## config.mk

```make
export PLATFORM = ihp-sg13g2
export DESIGN_NAME = phase_timer
export DESIGN_NICKNAME = d
export VERILOG_FILES = /design/src/rtl/phase_timer.sv
export SDC_FILE = /design/constraint.sdc
export NUM_CORES = 1
export LEC_CHECK = 0
export BUFFER_PORTS_ARGS = -buffer_cell sg13g2_buf_2
export CAP_MARGIN = 20
export CORE_UTILIZATION = 40
export DETAILED_ROUTE_END_ITERATION = 6
export PLACE_DENSITY = 0.59
export SLEW_MARGIN = 20
export SYNTH_ARGS = -nofsm -noshare
export SYNTH_HDL_FRONTEND = slang
export SYNTH_SLANG_ARGS = --single-unit
export TNS_END_PERCENT = 30
```

## constraint.sdc

```tcl
create_clock -name clk -period 5.05 [get_ports clk]
set_clock_uncertainty 0.2 [all_clocks]
set_input_delay 1.01 -clock clk [delete_from_list [all_inputs] [get_ports clk]]
set_output_delay 1.01 -clock clk [all_outputs]
set_load 0.05 [all_outputs]
```

## src/rtl/phase_timer.sv

```systemverilog
// Two-phase BCD countdown timer: long (green) and short (yellow) countdowns
// driven by a one-second prescaler, with one-cycle expiry pulses per phase.
module phase_timer #(
  parameter logic [7:0]  T_GREEN  = 8'h30,
  parameter logic [7:0]  T_YELLOW = 8'h05,
  parameter int unsigned TICK_DIV = 50_000_000
) (
  input  logic       clk,
  input  logic       rst_n,
  input  logic       start_long,
  input  logic       start_short,
  input  logic       abort,
  output logic       Timeout,
  output logic       timeout,
  output logic       busy,
  output logic [7:0] count_bcd,
  output logic [1:0] phase
);

  localparam int unsigned PW = (TICK_DIV > 2) ? $clog2(TICK_DIV) : 1;

  typedef enum logic [1:0] {
    IDLE      = 2'b00,
    RUN_LONG  = 2'b01,
    RUN_SHORT = 2'b10
  } state_t;

  state_t        state_q, state_d;
  logic [PW-1:0] presc_q, presc_d;
  logic [7:0]    count_d;
  logic          long_pulse_d, short_pulse_d, busy_d;
  logic          tick_c;
  logic [7:0]    count_dec_c;

  // One-second tick while the prescaler sits at its last value
  assign tick_c = (presc_q == PW'(TICK_DIV - 1));

  // BCD decrement: units borrow from tens
  always_comb begin
    if (count_bcd[3:0] == 4'h0) begin
      count_dec_c = {count_bcd[7:4] - 4'h1, 4'h9};
    end else begin
      count_dec_c = {count_bcd[7:4], count_bcd[3:0] - 4'h1};
    end
  end

  // Next-state and next-output logic; abort overrides tick and start
  always_comb begin
    state_d       = state_q;
    presc_d       = presc_q;
    count_d       = count_bcd;
    long_pulse_d  = 1'b0;
    short_pulse_d = 1'b0;

    if (abort) begin
      state_d = IDLE;
      presc_d = '0;
      count_d = 8'h00;
    end else begin
      case (state_q)
        IDLE: begin
          if (start_long) begin
            state_d = RUN_LONG;
            count_d = T_GREEN;
            presc_d = '0;
          end else if (start_short) begin
            state_d = RUN_SHORT;
            count_d = T_YELLOW;
            presc_d = '0;
          end
        end
        RUN_LONG, RUN_SHORT: begin
          if (tick_c) begin
            presc_d = '0;
            if (count_bcd == 8'h00) begin
              state_d       = IDLE;
              long_pulse_d  = (state_q == RUN_LONG);
              short_pulse_d = (state_q == RUN_SHORT);
            end else begin
              count_d = count_dec_c;
            end
          end else begin
            presc_d = presc_q + PW'(1);
          end
        end
        default: begin
          state_d = IDLE;
          presc_d = '0;
          count_d = 8'h00;
        end
      endcase
    end

    busy_d = (state_d != IDLE);
  end

  // State and registered outputs
  always_ff @(posedge clk or negedge rst_n) begin
    if (!rst_n) begin
      state_q   <= IDLE;
      presc_q   <= '0;
      count_bcd <= 8'h00;
      busy      <= 1'b0;
      phase     <= 2'b00;
      Timeout   <= 1'b0;
      timeout   <= 1'b0;
    end else begin
      state_q   <= state_d;
      presc_q   <= presc_d;
      count_bcd <= count_d;
      busy      <= busy_d;
      phase     <= 2'(state_d);
      Timeout   <= long_pulse_d;
      timeout   <= short_pulse_d;
    end
  end

endmodule

```

==> metrics.yaml, run 1 <==
htreeDepth: 3
grt_usage: 0.0566
fin_setup_tns_ps: 0
fmax_ghz: 0.426
n_antenna_cell: 0
worst_pin_slew_ps: 307
cts.repair.resized: 0
clock_tree.root_cell: "buf_4"
cpPeakStageDelay_ps: 270
fin_area_mm2: 0.00421
cp_num_buf_inv: 3
cts_tree: "built"
maxCapViolCount: 0
numCtsBuffers: 9
cp_top_family: "simple AND/OR/NAND/NOR gates"
antenna_found_initial: 0
nets: 285
p_leak_nw: 328
placed_cells: 269
routed_wl_um: 6800
yosys_most_used_dff: "dfrbpq_1"
power.density_mw_per_mm2: 150
setup_viol: 0
ys_ff_latch: 39
worstSetupPathType: "in -> reg"
clockBufferDepth: 2
syn_area_mm2: 0.00386
slew_violations: 0
whs_ps: 109
die_x_um: 133
route.detailed.drc: 0
vias: 1891
ys_warn_count: 1
holdBufCountCts: 0
drt_iter0_drc: 124
crit_top_cell: "buf_1"
postCtsSetupBuffers: 0
firstDrtPassIters: 4
outcome: "finished clean"
avgSynthCellArea_um2: 15.9
period_needed_ps: 2350
instances_no_fill: 279
ys_top_cells_by_area: "dfrbpq_1 (49%), o21ai_1 (7.5%), a21oi_1 (4.9%), nand2_1 (3.4%), nand4_1 (3.4%)"
synth.top_cell.area_share: 0.495
io_pins: 18
ys_types: 27
cp.arrival_ps: 2240
cp.required_ps: 4940
final_hold_viol_count: 0
port-buffer-count: 17
area_growth_pct: 9.02
slew_headroom: 0.877
crit_chain: "buf_2 > nor4_2 > nor2b_1 > buf_1 > buf_1 > nor2_1 > a21oi_1"
grt_max_degree: 9
cp-start-kind: "input port"
grt_pass1_vias: 1962
gp_congestion: 0.438
tap_cells: 0
drive_above_1_share: 0.104
clk_pin_slew_worst_paths_ps: 40
wire_per_inst_um: 24.4
via_per_inst: 6.78
synth_cells: 243
placed_cell_area_mm2: 0.00408
core_area_mm2: 0.00925
drv_fanout: 0
overflow: 0
period_share: 0.465
seq_area_frac_synth: 0.495
die_area_mm2: 0.0178
ant_nets: 0
cpMaxStageDelayCell: "nor4_2"
syn_nets: 248
netlist.top_cell.by_area: "dfrbpq_1"
hold_path_class: "reg -> reg"
rsz0062_at_grt: "no"
worstPathMaxFanout: 8
start_util: 0.417
ir_drop_mv: 0.927
cp-end-kind: "flop"
insertion_delay_ps: 220
rows: 25
hpwl_um: 5050
grt_pass1_wl_um: 11400
dieHeight_um: 133
cts.sinks: 39
## worst register-to-register path, delay by kind of cell (launching register included)
family	cells	stage delay, ps
AOI/OAI and AO/OA	1	120
DFF	1	240
and+or+nand+nor	5	1020
buffers and inverters	1	180
## final timing paths
| kind | start | endpoint | slack [ps] | cells past startpoint |
|---|---|---|---|---|
| setup / recovery | abort | presc_q[11] | 2700 | 7 |
| hold reg to reg | presc_q[6] | presc_q[6] | 110 | 1 |
| max in group asynchronous | rst_n | state_q[0] | 3120 | 4 |
| setup reg to reg | presc_q[1] | count_bcd[2] | 3160 | 7 |
| min in group asynchronous | rst_n | presc_q[12] | 800 | 1 |
| hold / removal | presc_q[6] | presc_q[6] | 110 | 1 |
## metal layers
metal | global-route usage | routed length [um] | vias up
Metal5 | 0 | 0 | -
Metal4 | 0 | 87 | 0
Metal3 | 0.0906 | 3100 | 15
Metal2 | 0.142 | 3610 | 886
Metal1 | - | - | 990
## cell families (layout without fill, tap and decap cells)
family / Yosys count / after routing / synth area share
and+or+nand+nor: 114 / 114 / 0.282
AOI/OAI and AO/OA: 68 / 68 / 0.172
DFF: 39 / 39 / 0.495
buffers and inverters: 16 / 52 / 0.0282
xor gates and xnor gates: 6 / 6 / 0.0225
## power by group
| group | switching [mW] | total [mW] | internal, mW |
|---|---|---|---|
| combinational | 0.0454 | 0.0653 | 0.0199 |
| sequential | 0.00721 | 0.436 | 0.429 |
| clock | 0.0658 | 0.132 | 0.0658 |
| total | 0.118 | 0.633 | 0.514 |
## layout by cell type, fill, tap and decap left out, types with 6 or more instances in the layout
cell       n
a21o_1     8
a21oi_1   21
and2_1     7
and4_1     6
buf_1     17
buf_2     17
buf_4      9
dfrbpq_1  39
inv_1      9
nand2_1   18
nand2b_1   6
nand3_1   14
nand4_1   12
nor2_1    15
nor2b_1    7
nor3_1    12
o21ai_1   32
## through the flow
| stage | utilization | setup slack (ps) | total power, mW |
|---|---|---|---|
| floorplan | - | 2740 | 0.484 |
| global placement | 0.440 | 2560 | 0.506 |
| detailed placement | 0.440 | 2490 | 0.506 |
| CTS | 0.455 | 2710 | 0.639 |
| global route | 0.455 | 2590 | 0.657 |
| finish | 0.455 | 2700 | 0.633 |
## flip-flops by register name, indices dropped and copies added, names as in the netlist
name       count
timeout        1
Timeout        1
busy           1
state_q        2
presc_q       26
count_bcd      8
## layout make-up
class	instances	area (um2)
Clock buffer	9	131
Clock inverter	1	5.44
Fill cell	571	5040
Inverter	8	43.5
Multi-Input combinational cell	188	1840
Sequential cell	39	1910
Timing Repair Buffer	34	278
## Yosys cell counts, drive strengths merged (6+ instances only)
library cell / number
dfrbpq: 39
o21ai: 32
a21oi: 21
nand2: 18
nor2: 15
nand3: 14
nor3: 14
nand4: 12
a21o: 8
buf: 8
inv: 8
and2: 7
nor2b: 7
and4: 6
nand2b: 6
nor4: 6
(Power assumes the default switching activity.)
==> run 2: changes to the inputs <==
- PLACE_DENSITY: 0.59 -> 0.61
- clock period: 5.05 -> 2 ns (I/O delays scaled with it)
==> metrics.yaml, run 2 (synthesized netlist as in run 1, its figures left out) <==
start_util: 0.417
cp-endpoint: "presc_q[23]"
fin_setup_tns_ps: 0
cp-start-kind: "flop"
clk_pin_slew_worst_paths_ps: 40
drt_iter0_drc: 85
routed_wl_um: 6960
period_needed_ps: 1790
period_share: 0.893
clockBufferDepth: 2
clock_tree.root_cell: "buf_4"
tap_cells: 0
port-buffer-count: 17
numCtsBuffers: 9
route.detailed.drc: 0
r2r_cells: 7
nets: 289
maxCapViolCount: 0
r2r_end: "presc_q[23]"
cp.arrival_ps: 1700
setup_viol: 0
crit_start: "presc_q[1]"
final_common_cell: "dfrbpq_1"
regMostFlops: "presc_q"
drv_fanout: 0
insertion_delay_ps: 230
firstDrtPassIters: 4
final_cell_mix: "dfrbpq_1 (39), o21ai_1 (32), a21oi_1 (21)"
io_pins: 18
antenna_found_initial: 0
dieHeight_um: 133
cts.repair.resized: 0
postCtsSetupBuffers: 0
vias: 1927
fmax_ghz: 0.560
die_area_mm2: 0.0178
worst_pin_slew_ps: 338
cp-end-kind: "flop"
htreeDepth: 3
overflow: 0
grt_usage: 0.0576
area_growth_pct: 9.82
top_regs: "presc_q: 26 flops, count_bcd: 8 flops, state_q: 2 flops"
cp.required_ps: 1920
grt_pass1_wl_um: 11500
wire_per_inst_um: 24.6
reg2reg_slack_ps: 210
hold_path_class: "reg -> reg"
ir_drop_mv: 3.12
outcome: "finished clean"
slew_headroom: 0.865
rows: 25
drive_above_1_share: 0.106
worstPathMaxFanout: 8
largest_reg_flops: 26
via_per_inst: 6.81
worstSetupPathType: "reg -> reg"
hpwl_um: 5160
core_area_mm2: 0.00925
die_x_um: 133
cts.sinks: 39
holdBufCountCts: 0
p_leak_nw: 324
finalPower_mw: 1.61
r2r-start: "presc_q[1]"
whs_path_depth: 1
power.density_mw_per_mm2: 379
ant_nets: 0
cts_tree: "built"
grt_max_degree: 9
slew_violations: 0
grt_pass1_vias: 1912
rsz0062_at_grt: "no"
gp_congestion: 0.443
final_hold_viol_count: 0
n_antenna_cell: 0
[run 2: cell count changes in the layout (fill, tap and decap cells not counted)]
cell	delta
buf_1	+3
buf_2	+1
[run 2: cell type report]
| class | count | area [um2] |
|---|---|---|
| Fill cell | 582 | 5010 |
| Sequential cell | 39 | 1910 |
| Multi-Input combinational cell | 188 | 1840 |
| Timing Repair Buffer | 38 | 308 |
| Clock buffer | 9 | 131 |
| Inverter | 8 | 43.5 |
| Clock inverter | 1 | 5.44 |
[run 2: worst min path at each step]
stage / startpoint / end / slack (ps)
after CTS: presc_q[6] / presc_q[6] / 100
final: presc_q[6] / presc_q[6] / 100
after floorplan: presc_q[6] / presc_q[6] / 70
after global routing: presc_q[6] / presc_q[6] / 110
after global placement: presc_q[6] / presc_q[6] / 90
after detailed placement: presc_q[6] / presc_q[6] / 90
[run 2: worst max-delay path, stage by stage (launching register included)]
cell      delay [ps]
dfrbpq_1         240
and4_1           200
nand4_1          320
nor3_1           230
nor2_1           100
buf_1            150
a21o_1           130
a21o_1           110
[run 2: routing by layer]
| layer | wire (um) | vias to the layer above | track usage | part of all wire |
|---|---|---|---|---|
| Metal2 | 3710 | 885 | 0.148 | 0.53 |
| Metal5 | 0 | - | 0 | 0 |
| Metal4 | 142 | 0 | 0 | 0.020 |
| Metal1 | - | 1001 | - | - |
| Metal3 | 3110 | 41 | 0.0892 | 0.45 |
[run 2: power by group]
part,internal (mW),switching (mW)
combinational,0.0518,0.116
sequential,1.08,0.0182
clock,0.166,0.173
total,1.30,0.307
[run 2: through the flow]
step | util | setup slack (ps) | hold WS (ps) | area [um2] | instances
floorplan | - | 305 | 69.8 | 3860 | 243
global placement | 0.444 | 259 | 93.3 | 4110 | 273
detailed placement | 0.444 | 248 | 89.0 | 4110 | 273
CTS | 0.458 | 237 | 103 | 4240 | 283
global route | 0.458 | 99.9 | 115 | 4240 | 283
finish | 0.458 | 215 | 99.6 | 4240 | 283
==> run 3: changes to the inputs <==
--- a/config.mk
+++ b/config.mk
@@ -12,2 +12,3 @@
 export PLACE_DENSITY = 0.61
+export REMOVE_ABC_BUFFERS = 1
 export SLEW_MARGIN = 20
==> constraint.sdc (replaced) <==
create_clock -name clk -period 2 [get_ports clk]
set_clock_uncertainty 0.2 [all_clocks]
set_input_delay 0.1 -clock clk [delete_from_list [all_inputs] [get_ports clk]]
set_output_delay 0.1 -clock clk [all_outputs]
set_load 0.05 [all_outputs]
==> metrics.yaml, run 3 (synthesized netlist as in run 1, its figures left out) <==
htreeDepth: 3
final_common_cell: "dfrbpq_1"
gp_congestion: 0.439
period_needed_ps: 1670
crit_start: "state_q[1]"
grt_pass1_wl_um: 11400
top_usage_layer: "Metal2"
worstPathMaxFanout: 8
p_leak_nw: 323
rows: 25
r2r_cells: 5
hpwl_um: 5140
cp-start-kind: "flop"
switching_share: 0.190
clock_tree.root_cell: "buf_4"
rsz0062_at_grt: "no"
largest_reg_flops: 26
top_regs: "presc_q: 26 flops, count_bcd: 8 flops, state_q: 2 flops"
slew_headroom: 0.852
start_util: 0.417
area_growth_pct: 12.5
insertion_delay_ps: 230
nets: 295
reg2reg_slack_ps: 330
route.detailed.drc: 0
io_pins: 18
cp.required_ps: 1910
hp-start: "presc_q[6]"
fin_area_mm2: 0.00435
metal4_usage: 0
grt_pass1_vias: 1911
cp-end-kind: "flop"
min_to: "presc_q[6]"
placed_cell_area_mm2: 0.00414
die_x_um: 133
cts.sinks: 39
p_seq_frac: 0.681
r2r-start: "state_q[1]"
slew_violations: 0
cts_tree: "built"
ant_nets: 0
final_cell_mix: "dfrbpq_1 (39), o21ai_1 (32), a21oi_1 (21)"
power.density_mw_per_mm2: 372
worstSetupPathType: "reg -> reg"
port-buffer-count: 17
p_sw_mw: 0.307
numCtsBuffers: 9
r2r_end: "presc_q[25]"
clk_pin_slew_worst_paths_ps: 40
overflow: 0
final.setup.worst_slack_ps: 331
dieHeight_um: 133
maxCapViolCount: 0
hold_path_class: "reg -> reg"
wire_per_inst_um: 23.8
clockBufferDepth: 2
vias: 1925
place_ws_ps: 353
antenna_found_initial: 0
outcome: "finished clean"
die_area_mm2: 0.0178
p_int_mw: 1.31
drive_above_1_share: 0.111
fin_setup_tns_ps: 0
drt_iter0_drc: 142
regMostFlops: "presc_q"
period_share: 0.834
cp.arrival_ps: 1580
final_hold_viol_count: 0
setup_viol: 0
whs_path_depth: 1
tap_cells: 0
drv_fanout: 0
fill_cells: 551
ir_drop_mv: 2.74
firstDrtPassIters: 4
grt_util_metal3: 0.0900
grt_max_degree: 9
worst_pin_slew_ps: 372
fmax_ghz: 0.599
core_area_mm2: 0.00925
via_per_inst: 6.66
combPwrFrac: 0.108
routed_wl_um: 6870
use_metal2: 0.145
postCtsSetupBuffers: 0
p_clk_frac: 0.210
n_antenna_cell: 0
grt_usage: 0.0572
-- run 3: cell types whose count changed in the layout (fill, tap and decap cells not counted) --
cell / before / now
dlygate4sd3_1: 0 / 4
buf_8: 0 / 1
buf_4: 9 / 10
-- run 3: metal layers --
| metal | wire [um] | part of all wire |
|---|---|---|
| Metal5 | 0 | 0 |
| Metal3 | 3040 | 0.44 |
| Metal4 | 87 | 0.013 |
| Metal2 | 3740 | 0.54 |
-- run 3: power by group through the flow --
stage | Sequential [mW] | Combinational, mW | Clock, mW
after floorplan | 1.14 | 0.0796 | 0
after global placement | 1.11 | 0.171 | 0
after detailed placement | 1.11 | 0.169 | 0
after CTS | 1.10 | 0.175 | 0.352
after global routing | 1.10 | 0.193 | 0.384
final | 1.10 | 0.175 | 0.339
-- run 3: how the worst max path moves through the flow --
stage | to | slack, ps | cells past startpoint
finish | presc_q[25] | 330 | 5
global route | presc_q[25] | 180 | 5
CTS | presc_q[25] | 330 | 5
detailed placement | presc_q[25] | 350 | 5
global placement | presc_q[23] | 390 | 7
floorplan | presc_q[11] | 220 | 4
-- run 3: layout make-up --
type / count / area, um2 / share of cell area
multi-input combinational: 188 / 1840 / 0.424
timing repair buffer: 44 / 412 / 0.0948
clock inverter: 1 / 5.44 / 0.00125
inverter: 8 / 43.5 / 0.0100
sequential: 39 / 1910 / 0.440
clock buffer: 9 / 131 / 0.0301
-- run 3: stage by stage --
step	total power, mW	utilization	hold WS, ps	instances
detailed placement	1.28	0.448	94.5	275
global placement	1.28	0.448	95.4	275
global route	1.68	0.470	137	289
CTS	1.63	0.470	110	289
finish	1.61	0.470	102	289
floorplan	1.22	-	-41.3	235
-- run 3: critical path: stages (launching register included) --
cell and delay [ps]:
dfrbpq_1 260, nand2b_1 140, a21oi_1 340, nand2b_1 320, nor4_1 190, a21o_1 110
-- run 3: what timing repair did --
action,CTS,global route
gates resized for setup,0,0
hold endpoints to repair,14,0
hold buffers,4,0
